This run uses the ASAP7 PDK with modified .lib files. The gates' delay, capacitance and power values were changed, so the results differ from those of the original ASAP7. The other PDK files (.lef, .gds, wire RC) are unchanged.

===== src/rtl/alu_seq_if.sv =====
`default_nettype none
// +----------------------------------------------------------------------------+
// | Module     : alu_seq_if                                                    |
// | Description: Operand/result handshake bundle for the sequential ALU.       |
// | Revision   : 1.0 - initial release                                         |
// +----------------------------------------------------------------------------+
interface alu_seq_if #(
    parameter int XLEN = 32
);
    logic            in_valid;
    logic            in_ready;
    logic [4:0]      ctrl;
    logic [XLEN-1:0] din_0;
    logic [XLEN-1:0] din_1;
    logic            out_valid;
    logic            out_ready;
    logic [XLEN-1:0] result;
    logic            busy;

    modport master (
        output in_valid, ctrl, din_0, din_1, out_ready,
        input  in_ready, out_valid, result, busy
    );

    modport slave (
        input  in_valid, ctrl, din_0, din_1, out_ready,
        output in_ready, out_valid, result, busy
    );
endinterface
`default_nettype wire


===== src/rtl/alu_seq.sv =====
`default_nettype none
// +----------------------------------------------------------------------------+
// | Module     : alu_seq                                                       |
// | Description: Handshaked RV32/RV64 ALU; base ops in one cycle, M-extension  |
// |              mul/div/rem by iterative shift-add / restoring division.      |
// | Revision   : 1.0 - initial release                                         |
// +----------------------------------------------------------------------------+
module alu_seq #(
    parameter int XLEN     = 32,
    parameter int ENABLE_M = 1
) (
    input wire         clk,
    input wire         reset,
    alu_seq_if.slave   bus
);

    localparam int c_SHW = $clog2(XLEN);
    localparam int c_CW  = $clog2(XLEN + 2);
    localparam logic [c_CW-1:0] c_LAST = c_CW'(XLEN + 1);

    localparam logic [1:0] c_ST_IDLE = 2'd0;
    localparam logic [1:0] c_ST_MUL  = 2'd1;
    localparam logic [1:0] c_ST_DIV  = 2'd2;

    logic [1:0]        r_state;
    logic [1:0]        w_state_nxt;
    logic [c_CW-1:0]   r_cnt;
    logic [2:0]        r_op;
    logic [XLEN-1:0]   r_a;
    logic [XLEN-1:0]   r_b;
    logic [XLEN-1:0]   r_m;
    logic [XLEN-1:0]   r_hi;
    logic [XLEN-1:0]   r_lo;
    logic              r_neg_q;
    logic              r_neg_r;
    logic [XLEN-1:0]   r_result;
    logic              r_out_valid;

    logic              w_m;
    logic              w_alt;
    logic [2:0]        w_f3;
    logic [c_SHW-1:0]  w_shamt;
    logic              w_in_ready;
    logic              w_accept;
    logic              w_take_m;
    logic [XLEN-1:0]   w_sra;
    logic [XLEN-1:0]   w_base;

    logic              w_sa;
    logic              w_sb;
    logic              w_a_neg;
    logic              w_b_neg;
    logic [XLEN-1:0]   w_a_abs;
    logic [XLEN-1:0]   w_b_abs;

    logic [XLEN:0]     w_mul_sum;
    logic [XLEN:0]     w_div_sh;
    logic              w_div_ge;
    logic [XLEN-1:0]   w_div_sub;

    logic [2*XLEN-1:0] w_prod;
    logic [2*XLEN-1:0] w_prod_fix;
    logic [XLEN-1:0]   w_mul_res;
    logic [XLEN-1:0]   w_quo;
    logic [XLEN-1:0]   w_rem;
    logic [XLEN-1:0]   w_div_res;

    assign w_m        = bus.ctrl[4];
    assign w_alt      = bus.ctrl[3];
    assign w_f3       = bus.ctrl[2:0];
    assign w_shamt    = bus.din_1[c_SHW-1:0];
    assign w_in_ready = (r_state == c_ST_IDLE) && (!r_out_valid || bus.out_ready);
    assign w_accept   = bus.in_valid && w_in_ready;
    assign w_take_m   = w_m && (ENABLE_M != 0);
    assign w_sra      = $signed(bus.din_0) >>> w_shamt;

    always_comb begin
        w_base = '0;
        case (w_f3)
            3'b000:  w_base = w_alt ? (bus.din_0 - bus.din_1) : (bus.din_0 + bus.din_1);
            3'b001:  w_base = bus.din_0 << w_shamt;
            3'b010:  w_base = {{(XLEN-1){1'b0}}, ($signed(bus.din_0) < $signed(bus.din_1))};
            3'b011:  w_base = {{(XLEN-1){1'b0}}, (bus.din_0 < bus.din_1)};
            3'b100:  w_base = bus.din_0 ^ bus.din_1;
            3'b101:  w_base = w_alt ? w_sra : (bus.din_0 >> w_shamt);
            3'b110:  w_base = bus.din_0 | bus.din_1;
            default: w_base = bus.din_0 & bus.din_1;
        endcase
    end

    // Operand signedness: MULH both, MULHSU rs1 only, DIV/REM both.
    assign w_sa    = (r_state == c_ST_MUL) ? ((r_op == 3'b001) || (r_op == 3'b010)) : !r_op[0];
    assign w_sb    = (r_state == c_ST_MUL) ? (r_op == 3'b001) : !r_op[0];
    assign w_a_neg = w_sa && r_a[XLEN-1];
    assign w_b_neg = w_sb && r_b[XLEN-1];
    assign w_a_abs = w_a_neg ? -r_a : r_a;
    assign w_b_abs = w_b_neg ? -r_b : r_b;

    assign w_mul_sum = {1'b0, r_hi} + (r_lo[0] ? {1'b0, r_m} : {(XLEN+1){1'b0}});
    assign w_div_sh  = {r_hi, r_lo[XLEN-1]};
    assign w_div_ge  = w_div_sh >= {1'b0, r_m};
    assign w_div_sub = w_div_sh[XLEN-1:0] - r_m;

    assign w_prod     = {r_hi, r_lo};
    assign w_prod_fix = r_neg_q ? -w_prod : w_prod;
    assign w_mul_res  = (r_op[1:0] == 2'b00) ? w_prod_fix[XLEN-1:0] : w_prod_fix[2*XLEN-1:XLEN];

    // Divide-by-zero bypasses sign correction; min/-1 falls out of the unsigned path naturally.
    assign w_quo     = (r_b == '0) ? '1  : (r_neg_q ? -r_lo : r_lo);
    assign w_rem     = (r_b == '0) ? r_a : (r_neg_r ? -r_hi : r_hi);
    assign w_div_res = r_op[1] ? w_rem : w_quo;

    always_ff @(posedge clk) begin
        if (reset) begin
            r_state <= c_ST_IDLE;
        end else begin
            r_state <= w_state_nxt;
        end
    end

    always_comb begin
        w_state_nxt = r_state;
        case (r_state)
            c_ST_IDLE: begin
                if (w_accept && w_take_m) begin
                    w_state_nxt = w_f3[2] ? c_ST_DIV : c_ST_MUL;
                end
            end
            c_ST_MUL, c_ST_DIV: begin
                if (r_cnt == c_LAST) begin
                    w_state_nxt = c_ST_IDLE;
                end
            end
            default: w_state_nxt = c_ST_IDLE;
        endcase
    end

    always_ff @(posedge clk) begin
        if (reset) begin
            r_cnt       <= '0;
            r_op        <= '0;
            r_a         <= '0;
            r_b         <= '0;
            r_m         <= '0;
            r_hi        <= '0;
            r_lo        <= '0;
            r_neg_q     <= 1'b0;
            r_neg_r     <= 1'b0;
            r_result    <= '0;
            r_out_valid <= 1'b0;
        end else begin
            if (r_out_valid && bus.out_ready) begin
                r_out_valid <= 1'b0;
            end
            case (r_state)
                c_ST_IDLE: begin
                    if (w_accept) begin
                        if (w_take_m) begin
                            r_op  <= w_f3;
                            r_a   <= bus.din_0;
                            r_b   <= bus.din_1;
                            r_cnt <= '0;
                        end else begin
                            r_result    <= w_m ? '0 : w_base;
                            r_out_valid <= 1'b1;
                        end
                    end
                end
                c_ST_MUL, c_ST_DIV: begin
                    r_cnt <= r_cnt + 1'b1;
                    if (r_cnt == '0) begin
                        // Multiplication commutes, so both ops share the same operand slots.
                        r_m     <= w_b_abs;
                        r_lo    <= w_a_abs;
                        r_hi    <= '0;
                        r_neg_q <= w_a_neg ^ w_b_neg;
                        r_neg_r <= w_a_neg;
                    end else if (r_cnt == c_LAST) begin
                        r_result    <= (r_state == c_ST_MUL) ? w_mul_res : w_div_res;
                        r_out_valid <= 1'b1;
                        r_cnt       <= '0;
                    end else if (r_state == c_ST_MUL) begin
                        r_hi <= w_mul_sum[XLEN:1];
                        r_lo <= {w_mul_sum[0], r_lo[XLEN-1:1]};
                    end else begin
                        r_hi <= w_div_ge ? w_div_sub : w_div_sh[XLEN-1:0];
                        r_lo <= {r_lo[XLEN-2:0], w_div_ge};
                    end
                end
                default: begin
                    r_cnt <= '0;
                end
            endcase
        end
    end

    assign bus.in_ready  = w_in_ready;
    assign bus.out_valid = r_out_valid;
    assign bus.result    = r_result;
    assign bus.busy      = (r_state != c_ST_IDLE);

endmodule
`default_nettype wire


===== src/flat_wrapper.sv =====
// flat-port wrapper written by rule: the top's interface ports become plain ports
module alu_seq_flat 
#(
    parameter int XLEN     = 32,
    parameter int ENABLE_M = 1
)
  (clk, reset, bus_in_valid, bus_ctrl, bus_din_0, bus_din_1, bus_out_ready, bus_in_ready, bus_out_valid, bus_result, bus_busy);
  alu_seq_if #(.XLEN(XLEN)) bus_i ();
  input wire clk;
  input wire reset;
  input wire logic [$bits(bus_i.in_valid)-1:0] bus_in_valid;
  input wire logic [$bits(bus_i.ctrl)-1:0] bus_ctrl;
  input wire logic [$bits(bus_i.din_0)-1:0] bus_din_0;
  input wire logic [$bits(bus_i.din_1)-1:0] bus_din_1;
  input wire logic [$bits(bus_i.out_ready)-1:0] bus_out_ready;
  output wire logic [$bits(bus_i.in_ready)-1:0] bus_in_ready;
  output wire logic [$bits(bus_i.out_valid)-1:0] bus_out_valid;
  output wire logic [$bits(bus_i.result)-1:0] bus_result;
  output wire logic [$bits(bus_i.busy)-1:0] bus_busy;
  assign bus_i.in_valid = bus_in_valid;
  assign bus_i.ctrl = bus_ctrl;
  assign bus_i.din_0 = bus_din_0;
  assign bus_i.din_1 = bus_din_1;
  assign bus_i.out_ready = bus_out_ready;
  assign bus_in_ready = bus_i.in_ready;
  assign bus_out_valid = bus_i.out_valid;
  assign bus_result = bus_i.result;
  assign bus_busy = bus_i.busy;
  alu_seq #(.XLEN(XLEN), .ENABLE_M(ENABLE_M)) u_core (.clk(clk), .reset(reset), .bus(bus_i));
endmodule

===== config.mk =====
export PLATFORM = asap7
export DESIGN_NAME = alu_seq_flat
export DESIGN_NICKNAME = d
export VERILOG_FILES = /design/src/rtl/alu_seq_if.sv /design/src/rtl/alu_seq.sv /design/src/flat_wrapper.sv
export SDC_FILE = /design/constraint.sdc
export NUM_CORES = 1
export LEC_CHECK = 0
export BUFFER_PORTS_ARGS = -buffer_cell BUFx4_ASAP7_75t_R
export CORE_MARGIN = 1
export CORE_UTILIZATION = 45
export CORNER = WC
export DETAILED_ROUTE_END_ITERATION = 12
export PLACE_DENSITY = 0.74
export SLEW_MARGIN = 15
export SYNTH_ARGS = -nofsm -noshare
export SYNTH_HDL_FRONTEND = slang
export SYNTH_SLANG_ARGS = --single-unit
export WC_NLDM_LIB_FILES = /design/modified/asap7sc7p5t_AO_RVT_SS_nldm_211120.lib /design/modified/asap7sc7p5t_INVBUF_RVT_SS_nldm_220122.lib /design/modified/asap7sc7p5t_OA_RVT_SS_nldm_211120.lib /design/modified/asap7sc7p5t_SIMPLE_RVT_SS_nldm_211120.lib /design/modified/asap7sc7p5t_SEQ_RVT_SS_nldm_220123.lib

===== constraint.sdc =====
# times in ps, capacitances in fF
create_clock -name clk -period 1140 [get_ports clk]
set_input_delay 57 -clock clk [delete_from_list [all_inputs] [get_ports clk]]
set_output_delay 57 -clock clk [all_outputs]
set_load 0.5 [all_outputs]

===== asap7_excerpts/config.mk =====
# Some lines of asap7/config.mk
# The design's config.mk overrides what is set with ?=.
export DONT_USE_CELLS          = *x1p*_ASAP7* *xp*_ASAP7*
export DONT_USE_CELLS          += SDF* ICG*
export IO_PLACER_H             ?= M4
export IO_PLACER_V             ?= M5
export PLACE_DENSITY ?= 0.60
export MIN_ROUTING_LAYER       ?= M2
export MIN_CLK_ROUTING_LAYER   ?= M4
export MAX_ROUTING_LAYER       ?= M7

===== asap7_excerpts/tech.lef =====
# Some lines of asap7/lef/asap7_tech_1x_201209.lef
LAYER M1
  TYPE ROUTING ;
  DIRECTION VERTICAL ;
  PITCH 0.036 ;
  WIDTH 0.018 ;
END M1
LAYER M2
  TYPE ROUTING ;
  DIRECTION HORIZONTAL ;
  WIDTH 0.018 ;
  PITCH 0.045 0.036 ;
END M2
LAYER M3
  TYPE ROUTING ;
  DIRECTION VERTICAL ;
  PITCH 0.036 ;
  WIDTH 0.018 ;
END M3
LAYER M4
  TYPE ROUTING ;
  DIRECTION HORIZONTAL ;
  PITCH 0.048 ;
  WIDTH 0.024 ;
END M4
LAYER M5
  TYPE ROUTING ;
  DIRECTION VERTICAL ;
  PITCH 0.048 ;
  WIDTH 0.024 ;
END M5
LAYER M6
  TYPE ROUTING ;
  DIRECTION HORIZONTAL ;
  PITCH 0.064 ;
  WIDTH 0.032 ;
END M6
LAYER M7
  TYPE ROUTING ;
  DIRECTION VERTICAL ;
  PITCH 0.064 ;
  WIDTH 0.032 ;
  TYPE ROUTING ;
  DIRECTION VERTICAL ;
END M7
# Some lines of asap7/lef/asap7sc7p5t_28_R_1x_220121a.lef
SITE asap7sc7p5t
  CLASS CORE ;
  SIZE 0.054 BY 0.270 ;
END asap7sc7p5t

===== asap7_excerpts/setRC.tcl =====
# Some lines of asap7/setRC.tcl
# kohm/um and fF/um, for estimates until the routed wires are extracted.
set_layer_rc -layer M2 -resistance 4.62311E-02 -capacitance 1.84542E-01
set_layer_rc -layer M3 -resistance 3.63251E-02 -capacitance 1.53955E-01
set_layer_rc -layer M4 -resistance 2.03083E-02 -capacitance 1.89434E-01
set_layer_rc -layer M5 -resistance 1.93005E-02 -capacitance 1.71593E-01
set_layer_rc -layer M6 -resistance 1.18619E-02 -capacitance 1.76146E-01
set_layer_rc -layer M7 -resistance 1.25311E-02 -capacitance 1.47030E-01
set_wire_rc -signal -resistance 3.23151E-02 -capacitance 1.73323E-01
set_wire_rc -clock -resistance 5.13971E-02 -capacitance 1.44549E-01

===== asap7_excerpts/modified/cells.lib =====
/* Modified .lib (not the original ASAP7 values) */
/* Excerpt of the modified library that the flow read. Cells: for some kinds of gate, the type with
   the most total area after synthesis of run 1. It also covers part of the worst setup path after
   synthesis of run 1. Delay tables are given for some arcs of that path, cut to the rows and
   columns near its slews and loads. Where several tables fit an arc's edges, the slowest sets its
   delay; tables that set no delay on this path are left out. The other tables are samples, cut to
   their first index points. All files have the units and conditions of the first. Other cells,
   attributes and tables are omitted. */
/* /design/modified/asap7sc7p5t_AO_RVT_SS_nldm_211120.lib (modified) */
library (asap7sc7p5t_AO_RVT_SS_nldm_211120) {
  delay_model : table_lookup;
  capacitive_load_unit (1,ff);
  leakage_power_unit : "1pW";
  time_unit : "1ps";
  voltage_unit : "1V";
  nom_voltage : 0.63;
  lu_table_template (delay_template_7x7_x1) {
    variable_1 : input_net_transition;
    variable_2 : total_output_net_capacitance;
  }
  power_lut_template (power_template_7x7_x1) {
    variable_1 : input_transition_time;
    variable_2 : total_output_net_capacitance;
  }
  cell (AO21x1_ASAP7_75t_R) {
    area : 0.08748;
    leakage_power () {
      value : 1053.08;
    }
    pin (Y) {
      direction : output;
      function : "(A1 * A2) + (B)";
      max_capacitance : 46.08;
      internal_power () {
        related_pin : "B";
        when : "(!A1 * !A2)";
        rise_power (power_template_7x7_x1) {
          index_1 ("5, 10");
          index_2 ("0.72, 1.44, 2.88");
          values ( \
            "0.156878, 0.162024, 0.165957", \
            "0.152334, 0.157679, 0.161984" \
          );
        }
      }
    }
    pin (A1) {
      direction : input;
      capacitance : 0.41675;
    }
    pin (A2) {
      direction : input;
      capacitance : 0.427884;
    }
    pin (B) {
      direction : input;
      capacitance : 0.428604;
    }
  }
  cell (AOI21x1_ASAP7_75t_R) {
    area : 0.11664;
    pin (Y) {
      direction : output;
      function : "(!A1 * !B) + (!A2 * !B)";
      max_capacitance : 23.04;
      timing () {
        related_pin : "A1";
        timing_sense : negative_unate;
        timing_type : combinational;
        cell_rise (delay_template_7x7_x1) {
          index_1 ("10, 20");
          index_2 ("0.72, 1.44, 2.88");
          values ( \
            "8.79732, 11.4862, 16.6899", \
            "10.125, 12.8281, 18.079" \
          );
        }
      }
    }
    pin (A1) {
      direction : input;
      capacitance : 0.833855;
    }
    pin (A2) {
      direction : input;
      capacitance : 0.717135;
    }
    pin (B) {
      direction : input;
      capacitance : 0.863743;
    }
  }
}
/* /design/modified/asap7sc7p5t_INVBUF_RVT_SS_nldm_220122.lib (modified) */
library (asap7sc7p5t_INVBUF_RVT_SS_nldm_211120) {
  lu_table_template (delay_template_7x7_x1) {
    variable_1 : input_net_transition;
    variable_2 : total_output_net_capacitance;
  }
  cell (BUFx2_ASAP7_75t_R) {
    area : 0.0729;
    leakage_power () {
      value : 1565.3;
    }
    pin (Y) {
      direction : output;
      function : "A";
      max_capacitance : 92.16;
      timing () {
        related_pin : "A";
        timing_sense : positive_unate;
        timing_type : combinational;
        cell_fall (delay_template_7x7_x1) {
          index_1 ("10, 20, 40, 80");
          index_2 ("2.88, 5.76, 11.52, 23.04");
          values ( \
            "19.3654, 23.8746, 32.1261, 48.1408", \
            "21.436, 25.9391, 34.2052, 50.2365", \
            "25.4479, 29.9332, 38.1136, 54.1074", \
            "31.9491, 36.6069, 44.9179, 60.8914" \
          );
        }
      }
    }
    pin (A) {
      direction : input;
      capacitance : 0.501435;
    }
  }
  cell (INVx1_ASAP7_75t_R) {
    area : 0.04374;
    leakage_power () {
      value : 495.011;
    }
    pin (Y) {
      direction : output;
      function : "!A";
      max_capacitance : 46.08;
      timing () {
        related_pin : "A";
        timing_sense : negative_unate;
        timing_type : combinational;
        cell_fall (delay_template_7x7_x1) {
          index_1 ("20, 40, 80, 160");
          index_2 ("0.72, 1.44");
          values ( \
            "13.5877, 17.6085", \
            "18.3222, 24.0042", \
            "24.7091, 32.9", \
            "33.4368, 44.7472" \
          );
        }
      }
    }
    pin (A) {
      direction : input;
      capacitance : 0.561403;
    }
  }
}
/* /design/modified/asap7sc7p5t_OA_RVT_SS_nldm_211120.lib (modified) */
library (asap7sc7p5t_OA_RVT_SS_nldm_211120) {
  lu_table_template (delay_template_7x7_x1) {
    variable_1 : input_net_transition;
    variable_2 : total_output_net_capacitance;
  }
  cell (OA211x2_ASAP7_75t_R) {
    area : 0.11664;
    leakage_power () {
      value : 1122.36;
    }
    pin (Y) {
      direction : output;
      function : "(A1 * B * C) + (A2 * B * C)";
      max_capacitance : 92.16;
    }
    pin (A1) {
      direction : input;
      capacitance : 0.38464;
    }
    pin (A2) {
      direction : input;
      capacitance : 0.409193;
    }
    pin (B) {
      direction : input;
      capacitance : 0.310201;
    }
    pin (C) {
      direction : input;
      capacitance : 0.318883;
    }
  }
  cell (OA21x2_ASAP7_75t_R) {
    area : 0.10206;
    pin (Y) {
      direction : output;
      function : "(A1 * B) + (A2 * B)";
      max_capacitance : 92.16;
      timing () {
        related_pin : "A2";
        timing_sense : positive_unate;
        timing_type : combinational;
        cell_fall (delay_template_7x7_x1) {
          index_1 ("20, 40");
          index_2 ("1.44, 2.88, 5.76");
          values ( \
            "31.7953, 35.9817, 42.8411", \
            "36.6949, 40.8602, 47.5302" \
          );
        }
      }
    }
    pin (A1) {
      direction : input;
      capacitance : 0.436054;
    }
    pin (A2) {
      direction : input;
      capacitance : 0.461485;
    }
    pin (B) {
      direction : input;
      capacitance : 0.451867;
    }
  }
}
/* /design/modified/asap7sc7p5t_SIMPLE_RVT_SS_nldm_211120.lib (modified) */
library (asap7sc7p5t_SIMPLE_RVT_SS_nldm_211120) {
  lu_table_template (delay_template_7x7_x1) {
    variable_1 : input_net_transition;
    variable_2 : total_output_net_capacitance;
  }
  power_lut_template (power_template_7x7_x1) {
    variable_1 : input_transition_time;
    variable_2 : total_output_net_capacitance;
  }
  cell (AND2x2_ASAP7_75t_R) {
    area : 0.08748;
    leakage_power () {
      value : 1648.68;
    }
    pin (Y) {
      direction : output;
      function : "(A * B)";
      max_capacitance : 92.16;
      timing () {
        related_pin : "A";
        timing_sense : positive_unate;
        timing_type : combinational;
        cell_rise (delay_template_7x7_x1) {
          index_1 ("5, 10");
          index_2 ("1.44, 2.88");
          values ( \
            "20.1154, 24.1488", \
            "21.1291, 25.1605" \
          );
        }
      }
    }
    pin (A) {
      direction : input;
      capacitance : 0.362472;
    }
    pin (B) {
      direction : input;
      capacitance : 0.397214;
    }
  }
  cell (FAx1_ASAP7_75t_R) {
    area : 0.20412;
    pin (CON) {
      direction : output;
      function : "(!A * !B) + (!A * !CI) + (!B * !CI)";
      max_capacitance : 46.08;
      timing () {
        related_pin : "CI";
        timing_sense : negative_unate;
        timing_type : combinational;
        when : "(!A * B)";
        cell_rise (delay_template_7x7_x1) {
          index_1 ("5, 10, 20, 40");
          index_2 ("0.72, 1.44, 2.88");
          values ( \
            "16.4914, 22.0485, 32.9763", \
            "17.2929, 22.9078, 33.8599", \
            "18.8876, 24.5066, 35.5138", \
            "22.5138, 28.0489, 39.1679" \
          );
        }
      }
    }
    pin (SN) {
      direction : output;
      function : "(A * B * !CI) + (A * !B * CI) + (!A * B * CI) + (!A * !B * !CI)";
      max_capacitance : 46.08;
    }
    pin (A) {
      direction : input;
      capacitance : 1.98408;
    }
    pin (B) {
      direction : input;
      capacitance : 2.17093;
    }
    pin (CI) {
      direction : input;
      capacitance : 1.6474;
    }
  }
  cell (MAJx2_ASAP7_75t_R) {
    area : 0.13122;
    leakage_power () {
      value : 1318.42;
    }
    pin (Y) {
      direction : output;
      function : "(A * B) + (A * C) + (B * C)";
      max_capacitance : 92.16;
    }
    pin (A) {
      direction : input;
      capacitance : 0.655938;
    }
    pin (B) {
      direction : input;
      capacitance : 1.23455;
    }
    pin (C) {
      direction : input;
      capacitance : 1.04149;
    }
  }
  cell (NAND2x1_ASAP7_75t_R) {
    area : 0.08748;
    leakage_power () {
      value : 662.935;
    }
    pin (Y) {
      direction : output;
      function : "(!A) + (!B)";
      max_capacitance : 46.08;
      timing () {
        related_pin : "A";
        timing_sense : negative_unate;
        timing_type : combinational;
        cell_rise (delay_template_7x7_x1) {
          index_1 ("5, 10");
          index_2 ("0.72, 1.44, 2.88");
          values ( \
            "11.4731, 15.1111, 22.2337", \
            "12.7333, 16.4025, 23.5548" \
          );
        }
      }
    }
    pin (A) {
      direction : input;
      capacitance : 0.989642;
    }
    pin (B) {
      direction : input;
      capacitance : 0.989155;
    }
  }
  cell (NOR2x1_ASAP7_75t_R) {
    area : 0.08748;
    leakage_power () {
      value : 676.265;
    }
    pin (Y) {
      direction : output;
      function : "(!A * !B)";
      max_capacitance : 46.08;
      timing () {
        related_pin : "A";
        timing_sense : negative_unate;
        timing_type : combinational;
        cell_rise (delay_template_7x7_x1) {
          index_1 ("5, 10");
          index_2 ("0.72, 1.44, 2.88");
          values ( \
            "12.5502, 16.7353, 25.0142", \
            "14.0191, 18.2353, 26.5481" \
          );
        }
      }
    }
    pin (A) {
      direction : input;
      capacitance : 1.10944;
    }
    pin (B) {
      direction : input;
      capacitance : 1.12767;
    }
  }
  cell (OR3x1_ASAP7_75t_R) {
    area : 0.08748;
    leakage_power () {
      value : 1033.5;
    }
    pin (Y) {
      direction : output;
      function : "(A) + (B) + (C)";
      max_capacitance : 46.08;
      timing () {
        related_pin : "C";
        timing_sense : positive_unate;
        timing_type : combinational;
        cell_fall (delay_template_7x7_x1) {
          index_1 ("10, 20");
          index_2 ("0.72, 1.44, 2.88");
          values ( \
            "42.5119, 47.8202, 56.5068", \
            "44.4382, 49.7384, 58.4056" \
          );
        }
      }
    }
    pin (A) {
      direction : input;
      capacitance : 0.571146;
    }
    pin (B) {
      direction : input;
      capacitance : 0.531339;
    }
    pin (C) {
      direction : input;
      capacitance : 0.531881;
    }
  }
  cell (XNOR2x2_ASAP7_75t_R) {
    area : 0.16038;
    leakage_power () {
      value : 3542.36;
    }
    pin (Y) {
      direction : output;
      function : "(A * B) + (!A * !B)";
      max_capacitance : 92.16;
      timing () {
        related_pin : "A";
        timing_sense : positive_unate;
        timing_type : combinational;
        when : "B";
        cell_rise (delay_template_7x7_x1) {
          index_1 ("5, 10");
          index_2 ("1.44, 2.88");
          values ( \
            "18.3688, 21.7587", \
            "19.1311, 22.5222" \
          );
        }
      }
      internal_power () {
        related_pin : "B";
        when : "!A";
        rise_power (power_template_7x7_x1) {
          index_1 ("5, 10, 20");
          index_2 ("1.44, 2.88");
          values ( \
            "0.398519, 0.404205", \
            "0.394872, 0.400439", \
            "0.391275, 0.396874" \
          );
        }
      }
    }
    pin (A) {
      direction : input;
      capacitance : 0.80295;
    }
    pin (B) {
      direction : input;
      capacitance : 0.764324;
    }
  }
}
/* /design/modified/asap7sc7p5t_SEQ_RVT_SS_nldm_220123.lib (modified) */
library (asap7sc7p5t_SEQ_RVT_SS_nldm_220123) {
  lu_table_template (delay_template_7x7) {
    variable_1 : input_net_transition;
    variable_2 : total_output_net_capacitance;
  }
  power_lut_template (passive_power_template_7x1) {
    variable_1 : input_transition_time;
  }
  cell (DFFHQNx1_ASAP7_75t_R) {
    area : 0.2916;
    leakage_power () {
      value : 2770.45;
    }
    pin (QN) {
      direction : output;
      function : "IQN";
      max_capacitance : 46.08;
      timing () {
        related_pin : "CLK";
        timing_sense : non_unate;
        timing_type : rising_edge;
        cell_fall (delay_template_7x7) {
          index_1 ("5, 10");
          index_2 ("0.72, 1.44");
          values ( \
            "46.8814, 52.531", \
            "48.1142, 53.7609" \
          );
        }
      }
    }
    pin (CLK) {
      direction : input;
      capacitance : 0.482369;
      internal_power () {
        when : "(!D * !QN)";
        fall_power (passive_power_template_7x1) {
          index_1 ("5, 10, 20");
          values ( \
            "0.62731, 0.624387, 0.618692" \
          );
        }
      }
    }
    pin (D) {
      direction : input;
      capacitance : 0.566704;
    }
    ff (IQN,IQNN) {
      clocked_on : "CLK";
      next_state : "!D";
    }
  }
}

Results with the modified .lib:
Cells and area after synthesis of run 1, for the excerpt's cell types
- instances and area (library cell ; number ; area (sq um)):
    DFFHQNx1 ; 206 ; 60.070
    AO21x1 ; 487 ; 42.603
    XNOR2x2 ; 235 ; 37.689
    OA211x2 ; 317 ; 36.975
    BUFx2 ; 497 ; 36.231
    NAND2x1 ; 292 ; 25.544
    AND2x2 ; 280 ; 24.494
    OA21x2 ; 204 ; 20.820
    NOR2x1 ; 157 ; 13.734
    MAJx2 ; 89 ; 11.679
    OR3x1 ; 117 ; 10.235
    INVx1 ; 219 ; 9.579
    AOI21x1 ; 65 ; 7.582
    FAx1 ; 5 ; 1.021
    other types (33) ; 891 ; 109.685
    total ; 4061 ; 447.941

Cell delays on the worst setup path before layout of run 1
OpenSTA, ideal clock, no wires.
- path kind: register to register
- launch clock arrival: 0.0 ps
- arc by arc (library cell ; timing arc ; edges ; input transition (ps) ; fanout ; load capacitance (fF) ; cell delay (ps)):
    DFFHQNx1 ; CLK -> QN ; rise -> fall ; 0.0 ; 2 ; 0.97 ; 47.6
    BUFx3 ; A -> Y ; fall -> fall ; 23.1 ; 10 ; 7.06 ; 24.2
    BUFx2 ; A -> Y ; fall -> fall ; 17.5 ; 10 ; 9.93 ; 31.4
    BUFx2 ; A -> Y ; fall -> fall ; 31.7 ; 10 ; 4.99 ; 27.1
    BUFx2 ; A -> Y ; fall -> fall ; 18.3 ; 10 ; 5.58 ; 25.3
    BUFx2 ; A -> Y ; fall -> fall ; 19.7 ; 10 ; 8.38 ; 29.6
    BUFx2 ; A -> Y ; fall -> fall ; 27.4 ; 10 ; 7.00 ; 29.2
    BUFx2 ; A -> Y ; fall -> fall ; 23.7 ; 10 ; 6.53 ; 27.8
    OR2x2 ; B -> Y ; fall -> fall ; 22.4 ; 1 ; 1.65 ; 38.7
    FAx1 ; CI -> CON ; fall -> rise ; 18.0 ; 2 ; 1.33 ; 23.3
    INVx1 ; A -> Y ; rise -> fall ; 42.4 ; 3 ; 1.32 ; 23.5
    OA21x2 ; A2 -> Y ; fall -> fall ; 24.3 ; 1 ; 0.53 ; 30.2
    OR3x1 ; C -> Y ; fall -> fall ; 10.6 ; 3 ; 1.65 ; 49.2
    AO21x1 ; A1 -> Y ; fall -> fall ; 27.0 ; 2 ; 1.83 ; 24.0
    AOI21x1 ; A1 -> Y ; fall -> rise ; 14.5 ; 4 ; 1.99 ; 14.1
    AO221x1 ; B2 -> Y ; rise -> rise ; 22.0 ; 4 ; 2.48 ; 28.5
    AOI21x1 ; A1 -> Y ; rise -> fall ; 25.2 ; 4 ; 2.42 ; 14.2
    OA222x2 ; B1 -> Y ; fall -> fall ; 18.1 ; 2 ; 1.30 ; 38.6
    OR2x2 ; B -> Y ; fall -> fall ; 16.3 ; 1 ; 0.68 ; 33.6
    AOI211x1 ; A2 -> Y ; fall -> rise ; 13.3 ; 1 ; 0.30 ; 9.9
    AO32x1 ; B2 -> Y ; rise -> rise ; 13.2 ; 1 ; 0.50 ; 18.5
    BUFx2 ; A -> Y ; rise -> rise ; 10.4 ; 1 ; 0.57 ; 13.2
- data arrival time: 601.7 ps
- required time: 1122.1 ps
- path slack: 520.4 ps

Results with the modified .lib:
==> metrics.log, run 1 <==
INFO  metric final_period_util = between 50% and 60%
INFO  metric cts_buffers = 16
INFO  metric timing.final.setup_violations = 0
INFO  metric worst_tran_pin_value = about 280 ps
INFO  metric ff_latch_area = around 60 sq um
INFO  metric clockPowerShare = approximately a fifth
INFO  metric grt_max_degree = around 130
INFO  metric worst_slack = roughly 510 ps
INFO  metric tritoncts = done
INFO  metric mean_number_of_vias_per_cell = ~9.6
INFO  metric final-instance-count-excl-fill = 4005
INFO  metric power.share.sequential = roughly a third
INFO  metric crit_path_cell_trace = INVx1 > AO22x1 > OR3x1 > OA211x2 > OA31x2 > OA21x2 > OR2x2 > OA211x2 > OR3x1 > OA211x2
INFO  metric first_global_vias = around 31000
INFO  metric post-cts-setup-buffer-count = 0
INFO  metric slowest_stage = OR2x2_ASAP7_75t_R
INFO  metric syn_area = 448 sq um
INFO  metric drv_slew = 0
INFO  metric flow.area_growth_from_synthesis = -1.95%
INFO  metric cts.sinks = about 210
INFO  metric ys_seq_area_share = a little over an eighth
INFO  metric num_rows = between 100 and 150
INFO  metric htreeDepth = 1
INFO  metric timing_worst_setup_path_type = reg -> reg
INFO  metric detailedRoute.firstIterationViolations = 1350
INFO  metric path_common_cell = OA211x2_ASAP7_75t_R
INFO  metric fin_skew = ~9.8 ps
INFO  metric num-nets-final = roughly 3800
INFO  metric detailedRoute.firstPassIterationCount = 8
INFO  metric most_frequent_cells_in_the_layout = 486 x AO21x1_ASAP7_75t_R, 317 x OA211x2_ASAP7_75t_R, 292 x NAND2x1_ASAP7_75t_R, 280 x AND2x2_ASAP7_75t_R, 235 x XNOR2x2_ASAP7_75t_R
INFO  metric timing.rr.end = u_core.r_lo[0]
INFO  metric power.switching = around 280 uW
INFO  metric critPathCaptureType = register
INFO  metric worst-path-max-fanout = 31
INFO  metric share_comb_of_total_power = approximately 48%
INFO  metric drc_errors = 0
INFO  metric average_wire_per_cell_in_the_routed_design = about 3.4 microns
INFO  metric hold_buffers = 0
INFO  metric ys_ff_latch = around 200
INFO  metric drt-total-wl = between 10 and 15 mm
INFO  metric core_region_area = ~1000 sq um
INFO  metric p_int = ~620 uW
INFO  metric leakage = ~4.3 uW
INFO  metric postSynthAreaPerCell = approximately 0.11 sq um
INFO  metric port_buffers = approximately 110
INFO  metric final_common_cell = AO21x1_ASAP7_75t_R
INFO  metric finalWeightedCongestion = around 0.7
INFO  metric die_area = approximately 1100 sq um
INFO  metric num-fill-cells = around 5000
INFO  metric dp_cells = between 3000 and 4000
INFO  metric grt_use_total = 14.0%
INFO  metric hold_class = in -> reg
INFO  metric reg2reg_from = u_core.r_hi[2]
INFO  metric multi_input_comb_area = 340 sq um
INFO  metric crit_path_start = u_core.r_hi[2]
INFO  metric share_of_cells_above_drive_strength_1 = between 40 and 50%
INFO  metric post-place-ws = around 500 ps
INFO  metric setup_crit_end = u_core.r_lo[0]
INFO  metric clk-insertion-delay-late = 71 ps
INFO  metric initial_core_utilization = 45.4%
INFO  metric timing.hold.ws = roughly 36 ps
INFO  metric postcts_resize_cnt = 0
INFO  metric final.setup.tns = 0 ps
INFO  metric hpwl = about 11 mm
INFO  metric dr_vias = about 38000
INFO  metric worst-endpoint-arrival = approximately 690 ps
INFO  metric antenna-diode-count = 0
INFO  metric synth_nets = a little over 4000
INFO  metric crit_path_start_kind = register
INFO  metric antenna_violating_nets_post_route = 0
INFO  metric rsz0062_at_grt = false
INFO  metric clock_tree_root_buffer_cell = BUFx8_ASAP7_75t_R
INFO  metric slew_headroom = about 14%
INFO  metric async_flop_share = 0%
INFO  metric synthesis.yosys.warnings = 1
INFO  metric syn_inst = roughly 4000
INFO  metric fmaxAchievable = approximately 1600 MHz
INFO  metric critical_path_buf_inv_count = 1
INFO  metric p_sw_share = about 31%
INFO  metric finalHoldViolCount = 0
INFO  metric die_height = between 30 and 40 microns
INFO  metric status = completed
INFO  metric grt-ovfl-total = 0
INFO  metric timing.final.crit_period = between 600 and 700 ps
INFO  metric worst-r2r-setup-slack = roughly 500 ps
INFO  metric clk_transition_reported_paths = ~14 ps
INFO  metric die_x = ~34 microns
INFO  metric synthDistinctLibCells = 47
INFO  metric drv_cap = 0
INFO  metric vdd_ir_drop_max = about 1.2 mV
INFO  metric grt_pass1_wl = slightly below 20 mm
INFO  metric required = 1197 ps
INFO  metric worstRegToRegCells = 10
INFO  metric cts_max_path_buffers = 3
INFO  metric power.total = roughly 900 uW
INFO  metric slowest_cell_delay_on_critical_path = between 90 and 100 ps
INFO  metric io_pins = 108
INFO  metric synth_flop_cell = DFFHQNx1_ASAP7_75t_R
INFO  metric critical-path-top-delay-family = compound AO/OA/AOI/OAI gates
INFO  metric cp.depth = 10
INFO  metric power_density = 2040 nW/um^2
area by class of cell:
cell class / instances / area share, %
repair buffers: 137 / 3.04
flip-flops and latches: 206 / 13.7
clock buffers: 18 / 1.10
clock inverters: 10 / 0.505
multi-input cells: 3118 / 77.4
well taps: 291 / 1.93
inverters: 225 / 2.29
cell families (layout without fill, tap and decap cells):
| kind of cell | after synthesis | after routing | synth area share (%) |
|---|---|---|---|
| buf+inv | 737 | 390 | 10.7 |
| compound gates | 1420 | 1420 | 35.3 |
| simple gates | 1252 | 1252 | 25.1 |
| flops | 206 | 206 | 13.4 |
| fa+ha+maj | 94 | 94 | 2.84 |
| xor+xnor | 352 | 352 | 12.6 |
registers in the layout, indices dropped and copies added, names as in the netlist:
register	cells
u_core.bus.result	32
u_core.r_a	32
u_core.r_b	32
u_core.r_hi	32
u_core.r_lo	32
u_core.r_m	32
u_core.r_cnt	6
u_core.r_op	3
u_core.r_state	2
u_core.bus.out_valid	1
u_core.r_neg_q	1
u_core.r_neg_r	1
metrics by stage:
stage / area, sq um / util, %
2_1_floorplan: 448 / -
3_3_place_gp: 432 / 43.8
3_5_place_dp: 432 / 43.8
4_1_cts: 439 / 44.5
5_1_grt: 439 / 44.5
6_report: 439 / 44.5
metal layers:
metal / global-route usage [%] / wire, microns / up-vias
M6: 0.0826 / 53 / 2
M3: 28.1 / 6510 / 3596
M2: 31.3 / 4380 / 20800
M7: 0.0991 / 11 / -
M4: 5.22 / 2200 / 475
M1: - / - / 13500
M5: 3.33 / 576 / 52
synthesized netlist by cell type (all sizes together) (89+ instances only):
library cell  count  area [sq um]
XNOR2           245          39.4
INV             225          9.96
AND3            172          15.0
XOR2            107          17.2
DFFHQN          206          60.1
OA211           317          37.0
AO21            487          42.6
BUF             512          37.8
NOR2            157          13.7
OA21            204          20.8
MAJ              89          11.7
OR3             117          10.2
NAND2           292          25.5
AND2            280          24.5
OR2             108          9.45
worst register-to-register path, stage by stage (launching register included):
cell                  delay (ps)
DFFHQNx1_ASAP7_75t_R          86
INVx1_ASAP7_75t_R             77
AO22x1_ASAP7_75t_R            34
OR3x1_ASAP7_75t_R             46
OA211x2_ASAP7_75t_R           48
OA31x2_ASAP7_75t_R            35
OA21x2_ASAP7_75t_R            42
OR2x2_ASAP7_75t_R             98
OA211x2_ASAP7_75t_R           73
OR3x1_ASAP7_75t_R             42
OA211x2_ASAP7_75t_R           42
worst min-delay path by stage:
| stage | from | end | slack (ps) | cells after the start |
|---|---|---|---|---|
| after detailed placement | u_core.r_op[2] | u_core.r_op[2] | 54 | 1 |
| after global placement | u_core.r_op[2] | u_core.r_op[2] | 54 | 1 |
| after CTS | bus_din_1[5] | u_core.r_b[5] | 33 | 2 |
| after floorplan | u_core.bus.result[20] | u_core.bus.result[20] | 50 | 1 |
| final | bus_din_1[5] | u_core.r_b[5] | 36 | 2 |
| after global routing | bus_din_1[22] | u_core.r_b[22] | 33 | 2 |
power groups by stage:
stage / logic, uW / registers, uW / clock network [uW]
2_1_floorplan: 399 / 280 / 0
6_report: 427 / 294 / 175
5_1_grt: 436 / 295 / 180
3_5_place_dp: 418 / 298 / 0
4_1_cts: 419 / 293 / 175
3_3_place_gp: 416 / 298 / 0
No activity file was read; power rests on OpenSTA's default activity.
==> inputs of run 2 (changes only) <==
PLACE_DENSITY = 0.76   (was 0.74)
clock period = 535 ps   (was 1140 ps; I/O delays follow)
Results with the modified .lib:
==> run 2 against run 1 <==
- highest routed layer unchanged
- via count is 1.8% higher
- clock-buffer cell count is 2 lower
- flip-flop and latch count stayed put
==> metrics.log, run 2 (synthesis gave the netlist of run 1 again) <==
INFO  metric status = completed (unchanged)
INFO  metric grt_pass1_wl = 19.8 mm (was 19.5 mm)
INFO  metric detailedRoute.firstPassIterationCount = 5 (was 8)
INFO  metric flow.area_growth_from_synthesis = 0.485% (was -1.95%)
INFO  metric post-place-ws = 26.7 ps (was 513 ps)
INFO  metric power.share.sequential = 31.8% (was 32.8%)
INFO  metric io_pins = 108 (unchanged)
INFO  metric hold_class = in -> reg (unchanged)
INFO  metric power.total = 1890 uW (was 896 uW)
INFO  metric detailedRoute.firstIterationViolations = 1361 (was 1350)
INFO  metric timing_worst_setup_path_type = reg -> reg (unchanged)
INFO  metric worst-r2r-setup-slack = 19 ps (was 508 ps)
INFO  metric worstRegToRegCells = 13 (was 10)
INFO  metric drv_slew = 0 (unchanged)
INFO  metric tritoncts = done (unchanged)
INFO  metric crit_path_start = u_core.r_lo[0] (was u_core.r_hi[2])
INFO  metric drv_cap = 0 (unchanged)
INFO  metric hold_buffers = 0 (unchanged)
INFO  metric reg2reg_from = u_core.r_lo[0] (was u_core.r_hi[2])
INFO  metric die_height = 33.6 microns (unchanged)
INFO  metric placement.cell_area = 444 sq um (was 432 sq um)
INFO  metric cts_max_path_buffers = 3 (unchanged)
INFO  metric grt_max_degree = 88 (was 125)
INFO  metric ff_latch_area = 60.1 sq um (unchanged)
INFO  metric multi_input_comb_area = 340 sq um (unchanged)
INFO  metric power_density = 4210 nW/um^2 (was 2040 nW/um^2)
INFO  metric final.setup.tns = 0 ps (unchanged)
INFO  metric final_common_cell = AO21x1_ASAP7_75t_R (unchanged)
INFO  metric setup_crit_end = u_core.r_hi[27] (was u_core.r_lo[0])
INFO  metric most_frequent_cells_in_the_layout = 486 x AO21x1_ASAP7_75t_R, 317 x OA211x2_ASAP7_75t_R, 292 x NAND2x1_ASAP7_75t_R, 280 x AND2x2_ASAP7_75t_R, 235 x XNOR2x2_ASAP7_75t_R (unchanged)
INFO  metric fmaxAchievable = 1940 MHz (was 1580 MHz)
INFO  metric first_global_vias = 32700 (was 31400)
INFO  metric drt-total-wl = 13.9 mm (was 13.7 mm)
INFO  metric antenna-diode-count = 0 (unchanged)
INFO  metric htreeDepth = 1 (unchanged)
INFO  metric final_period_util = 96.4% (was 55.5%)
INFO  metric core_region_area = 986 sq um (unchanged)
INFO  metric required = 583 ps (was 1197 ps)
INFO  metric clockPowerShare = 18.2% (was 19.6%)
INFO  metric vdd_ir_drop_max = 2.64 mV (was 1.15 mV)
INFO  metric worst-endpoint-arrival = 564 ps (was 690 ps)
INFO  metric timing.final.setup_violations = 0 (unchanged)
INFO  metric finalHoldViolCount = 0 (unchanged)
INFO  metric finalInstanceArea = 450 sq um (was 439 sq um)
INFO  metric cts.sinks = 206 (unchanged)
INFO  metric clock_tree_root_buffer_cell = BUFx8_ASAP7_75t_R (unchanged)
INFO  metric postcts_resize_cnt = 0 (unchanged)
INFO  metric clk_transition_reported_paths = 15 ps (was 14 ps)
INFO  metric share_comb_of_total_power = 50.0% (was 47.6%)
INFO  metric timing.rr.end = u_core.r_hi[27] (was u_core.r_lo[0])
INFO  metric dr_vias = 39200 (was 38500)
INFO  metric slew_headroom = 29.1% (was 14.0%)
INFO  metric antenna_violating_nets_post_route = 0 (unchanged)
INFO  metric dp_cells = 4129 (was 3977)
INFO  metric num_rows = 116 (unchanged)
INFO  metric num-fill-cells = 5058 (was 5063)
INFO  metric num-nets-final = 3933 (was 3782)
INFO  metric drc_errors = 0 (unchanged)
INFO  metric timing.final.crit_period = 516 ps (was 632 ps)
INFO  metric initial_core_utilization = 45.4% (unchanged)
INFO  metric clk-insertion-delay-late = 67 ps (was 71 ps)
INFO  metric p_int = 1310 uW (was 615 uW)
INFO  metric die_area = 1130 sq um (unchanged)
INFO  metric worst_tran_pin_value = 227 ps (was 275 ps)
INFO  metric rsz0062_at_grt = false (unchanged)
INFO  metric p_sw_share = 30.8% (about the same)
INFO  metric fin_skew = 6.86 ps (was 9.80 ps)
INFO  metric hpwl = 10.9 mm (was 10.5 mm)
INFO  metric port_buffers = 107 (unchanged)
INFO  metric final-instance-count-excl-fill = 4154 (was 4005)
INFO  metric cts_buffers = 15 (was 16)
INFO  metric die_x = 33.6 microns (unchanged)
INFO  metric critPathCaptureType = register (unchanged)
INFO  metric grt_use_total = 14.2% (was 14.0%)
INFO  metric grt-ovfl-total = 0 (unchanged)
INFO  metric worst_slack = 19.2 ps (was 508 ps)
INFO  metric crit_path_start_kind = register (unchanged)
INFO  metric share_of_cells_above_drive_strength_1 = 44.7% (was 42.5%)
INFO  metric average_wire_per_cell_in_the_routed_design = 3.34 microns (was 3.43 microns)
INFO  metric finalWeightedCongestion = 0.699 (was 0.686)
INFO  metric post-cts-setup-buffer-count = 0 (unchanged)
INFO  metric worst-path-max-fanout = 4 (was 31)
INFO  metric power.switching = 583 uW (was 276 uW)
INFO  metric mean_number_of_vias_per_cell = 9.43 (was 9.61)
INFO  metric leakage = 4.46 uW (was 4.26 uW)
-- run 2: critical path: stages, from the launching register on --
cell and delay, ps:
DFFHQNx3_ASAP7_75t_R 79, OR3x1_ASAP7_75t_R 65, FAx1_ASAP7_75t_R 30, INVx1_ASAP7_75t_R 28
OA21x2_ASAP7_75t_R 31, OR3x1_ASAP7_75t_R 50, AO21x1_ASAP7_75t_R 25, AOI21x1_ASAP7_75t_R 20
AO221x1_ASAP7_75t_R 37, AOI21x1_ASAP7_75t_R 17, OA222x2_ASAP7_75t_R 40, XOR2x2_ASAP7_75t_R 23
OA222x2_ASAP7_75t_R 36, NOR2x1_ASAP7_75t_R 13
-- run 2: final cells by class --
type,count,share of cell area [%]
clock inverters,9,0.363
clock buffers,16,0.988
repair buffers,289,5.61
well taps,291,1.89
multi-input cells,3118,75.6
inverters,225,2.24
flip-flops and latches,206,13.4
-- run 2: worst min path at each step --
| stage | from | end | slack (ps) | cells after the start |
|---|---|---|---|---|
| after floorplan | u_core.bus.result[20] | u_core.bus.result[20] | 50 | 1 |
| after detailed placement | u_core.r_op[2] | u_core.r_op[2] | 54 | 1 |
| final | reset | u_core.r_lo[9] | 6 | 2 |
| after CTS | reset | u_core.r_hi[3] | 7 | 2 |
| after global placement | u_core.r_op[2] | u_core.r_op[2] | 54 | 1 |
| after global routing | bus_din_1[9] | u_core.r_b[9] | 6 | 2 |
-- run 2: power by group through the flow --
stage / Combinational [uW] / Sequential (uW) / Clock, uW
floorplan: 850 / 596 / 0
global placement: 926 / 612 / 0
detailed placement: 929 / 612 / 0
CTS: 931 / 602 / 343
global route: 970 / 603 / 354
finish: 948 / 602 / 345
-- run 2: routing by layer --
layer	track usage, %	vias to the layer above	wire [microns]
M7	0.0644	-	6
M6	0.165	2	35
M5	3.29	20	532
M4	5.76	456	2420
M3	28.4	3829	6560
M2	31.4	21000	4310
M1	-	13800	-
-- run 2: metrics by stage --
step                      hold slack [ps]  utilization, %
after global placement               53.9            45.0
after CTS                            6.56            45.6
after floorplan                      49.7               -
after detailed placement             54.3            45.0
final                                6.47            45.6
after global routing                 6.35            45.6
==> inputs of run 3 (changes only) <==
CORE_UTILIZATION = 50   (was 45)
PLACE_DENSITY = 0.82   (was 0.76)
Results with the modified .lib:
==> run 3 against run 2 <==
- critical path depth shrank 1
- worst setup slack gained 0.97 ps
- final cell count shrank 0.43%
- flip-flop and latch count is the same
- fmax grew 0.19%
- final area shrank 0.32%
- critical path type unchanged
- clock power shrank 2%
- worst hold slack lost 0.95 ps
- largest cell class unchanged
- via count grew 0.39%
==> metrics.log, run 3 (synthesis gave the netlist of run 1 again) <==
INFO  metric detailedRoute.firstPassIterationCount = 5 (unchanged)
INFO  metric drv_slew = 0 (unchanged)
INFO  metric detailedRoute.firstIterationViolations = 1512 (was 1361)
INFO  metric antenna-diode-count = 0 (unchanged)
INFO  metric drt-m2-wl = 4.06 mm (was 4.31 mm)
INFO  metric route.m3.wl = 6.50 mm (was 6.56 mm)
INFO  metric average_wire_per_cell_in_the_routed_design = 3.32 microns (was 3.34 microns)
INFO  metric die_height = 31.9 microns (was 33.6 microns)
INFO  metric multi_input_comb_area = 340 sq um (unchanged)
INFO  metric drv_cap = 0 (unchanged)
INFO  metric crit_path_start = u_core.r_m[1] (was u_core.r_lo[0])
INFO  metric cts_max_path_buffers = 3 (unchanged)
INFO  metric finalInstanceArea = 449 sq um (was 450 sq um)
INFO  metric htreeDepth = 1 (unchanged)
INFO  metric crit_path_cell_trace = INVx1 > FAx1 > MAJx2 > OA211x2 > OA211x2 > OA21x2 > AND5x1 > OA21x2 > OR3x1 > XNOR2x2 > OA211x2 > OAI22x1 (was OR3x1 > FAx1 > INVx1 > OA21x2 > OR3x1 > AO21x1 > AOI21x1 > AO221x1 > AOI21x1 > OA222x2 > XOR2x2 > OA222x2 > NOR2x1)
INFO  metric min_path_cells = 2 (unchanged)
INFO  metric worst-endpoint-arrival = 563 ps (was 564 ps)
INFO  metric hold_class = in -> reg (unchanged)
INFO  metric post-place-ws = 23.7 ps (was 26.7 ps)
INFO  metric status = completed (unchanged)
INFO  metric grt_max_degree = 110 (was 88)
INFO  metric fmaxAchievable = 1940 MHz (about the same)
INFO  metric required = 584 ps (was 583 ps)
INFO  metric hpwl = 10.7 mm (was 10.9 mm)
INFO  metric io_pins = 108 (unchanged)
INFO  metric core_region_area = 887 sq um (was 986 sq um)
INFO  metric path_common_cell = OA211x2_ASAP7_75t_R
INFO  metric num-nets-final = 3931 (was 3933)
INFO  metric most_frequent_cells_in_the_layout = 486 x AO21x1_ASAP7_75t_R, 317 x OA211x2_ASAP7_75t_R, 292 x NAND2x1_ASAP7_75t_R, 280 x AND2x2_ASAP7_75t_R, 235 x XNOR2x2_ASAP7_75t_R (unchanged)
INFO  metric crit_path_start_kind = register (unchanged)
INFO  metric drt-total-wl = 13.7 mm (was 13.9 mm)
INFO  metric finalWeightedCongestion = 0.737 (was 0.699)
INFO  metric first_global_vias = 32800 (was 32700)
INFO  metric worst-path-max-fanout = 6 (was 4)
INFO  metric initial_core_utilization = 50.5% (was 45.4%)
INFO  metric clock_tree_root_buffer_cell = BUFx8_ASAP7_75t_R (unchanged)
INFO  metric mean_number_of_vias_per_cell = 9.50 (was 9.43)
INFO  metric die_x = 31.9 microns (was 33.6 microns)
INFO  metric timing_worst_setup_path_type = reg -> reg (unchanged)
INFO  metric grt_pass1_wl = 19.6 mm (was 19.8 mm)
INFO  metric power_density = 4210 nW/um^2 (about the same)
INFO  metric dr_vias = 39300 (was 39200)
INFO  metric grt_use_total = 15.2% (was 14.2%)
INFO  metric slowest_stage = DFFHQNx1_ASAP7_75t_R (was DFFHQNx3_ASAP7_75t_R)
INFO  metric timing.hold.ws = 5.52 ps (was 6.47 ps)
INFO  metric vdd_ir_drop_max = 2.81 mV (was 2.64 mV)
INFO  metric share_of_cells_above_drive_strength_1 = 44.7% (about the same)
INFO  metric final_period_util = 96.2% (was 96.4%)
INFO  metric postcts_resize_cnt = 0 (unchanged)
INFO  metric critPathCaptureType = register (unchanged)
INFO  metric tritoncts = done (unchanged)
INFO  metric worst_slack = 20.1 ps (was 19.2 ps)
INFO  metric final_core_utilization = 50.6% (was 45.6%)
INFO  metric die_area = 1020 sq um (was 1130 sq um)
INFO  metric num-fill-cells = 4616 (was 5058)
INFO  metric finalHoldViolCount = 0 (unchanged)
INFO  metric placement.cell_area = 443 sq um (was 444 sq um)
INFO  metric rsz0062_at_grt = false (unchanged)
INFO  metric worst-r2r-setup-slack = 20 ps (was 19 ps)
INFO  metric slew_headroom = 41.2% (was 29.1%)
INFO  metric cts.sinks = 206 (unchanged)
INFO  metric setup_crit_end = u_core.r_hi[28] (was u_core.r_hi[27])
INFO  metric fin_skew = 7.83 ps (was 6.86 ps)
INFO  metric worst_tran_pin_value = 188 ps (was 227 ps)
INFO  metric reg2reg_from = u_core.r_m[1] (was u_core.r_lo[0])
INFO  metric hold_buffers = 0 (unchanged)
INFO  metric port_buffers = 107 (unchanged)
INFO  metric clk-insertion-delay-late = 68 ps (was 67 ps)
INFO  metric ff_latch_area = 60.1 sq um (unchanged)
INFO  metric flow.area_growth_from_synthesis = 0.166% (was 0.485%)
INFO  metric slowest_cell_delay_on_critical_path = 68 ps (was 79 ps)
INFO  metric timing.final.crit_period = 515 ps (was 516 ps)
INFO  metric m4WireLength = 2.50 mm (was 2.42 mm)
INFO  metric post-cts-setup-buffer-count = 0 (unchanged)
INFO  metric worstRegToRegCells = 12 (was 13)
INFO  metric antenna_violating_nets_post_route = 0 (unchanged)
INFO  metric timing.rr.end = u_core.r_hi[28] (was u_core.r_hi[27])
INFO  metric cts_buffers = 15 (unchanged)
INFO  metric num_rows = 110 (was 116)
INFO  metric final_common_cell = AO21x1_ASAP7_75t_R (unchanged)
INFO  metric drc_errors = 0 (unchanged)
INFO  metric grt-ovfl-total = 0 (unchanged)
INFO  metric leakage = 4.45 uW (was 4.46 uW)
INFO  metric clk_transition_reported_paths = 15 ps (about the same)
INFO  metric timing.final.setup_violations = 0 (unchanged)
[run 3: cell count changes in the layout (fill, tap and decap cells not counted), sizes merged]
cell,delta
CKINVDC,-2
BUF,-1
[run 3: layout make-up]
cell class,instances,share of cell area (%)
timing repair buffer,287,5.53
multi-input combinational,3118,75.8
sequential,206,13.4
tap,276,1.79
inverter,225,2.24
clock buffer,17,1.03
clock inverter,7,0.205
[run 3: layer usage]
layer,vias to the layer above,GRT usage [%],part of all wire [%]
M7,-,0.281,0.24
M6,12,0.169,0.40
M5,48,3.71,4.1
M4,538,5.60,18
M3,4130,30.7,47
M2,20700,33.9,30
M1,13800,-,-
[run 3: report_power, final]
| part | leakage (uW) | switching [uW] | total (uW) | internal [uW] |
|---|---|---|---|---|
| clock | 0.0903 | 151 | 339 | 189 |
| sequential | 0.484 | 38.0 | 601 | 563 |
| combinational | 3.87 | 391 | 949 | 554 |
[run 3: critical path: cells and delay by family (launching register included)]
| family | cells | cell delay [ps] |
|---|---|---|
| AO/OA/AOI/OAI | 6 | 221 |
| AND/OR/NAND/NOR | 2 | 77 |
| flip-flops | 1 | 68 |
| adder cells (fa/ha/maj) | 2 | 63 |
| buffers and inverters | 1 | 44 |
| XOR/XNOR | 1 | 23 |
[run 3: per-stage QoR]
stage	cells	total power [uW]	TNS, ps
final	4136	1890	0
after global routing	4136	1920	0
after CTS	4136	1870	0
after detailed placement	4112	1540	0
after global placement	4112	1530	0
after floorplan	4061	1450	-5.53
[run 3: how the worst min path moves through the flow]
stage                     startpoint                    end  slack [ps]
6_report                       reset         u_core.r_op[2]           6
5_1_grt                bus_din_1[22]         u_core.r_b[22]           6
4_1_cts                        reset        u_core.r_cnt[1]           6
3_5_place_dp   u_core.bus.result[23]  u_core.bus.result[23]          53
3_3_place_gp   u_core.bus.result[22]  u_core.bus.result[22]          53
2_1_floorplan  u_core.bus.result[20]  u_core.bus.result[20]          50
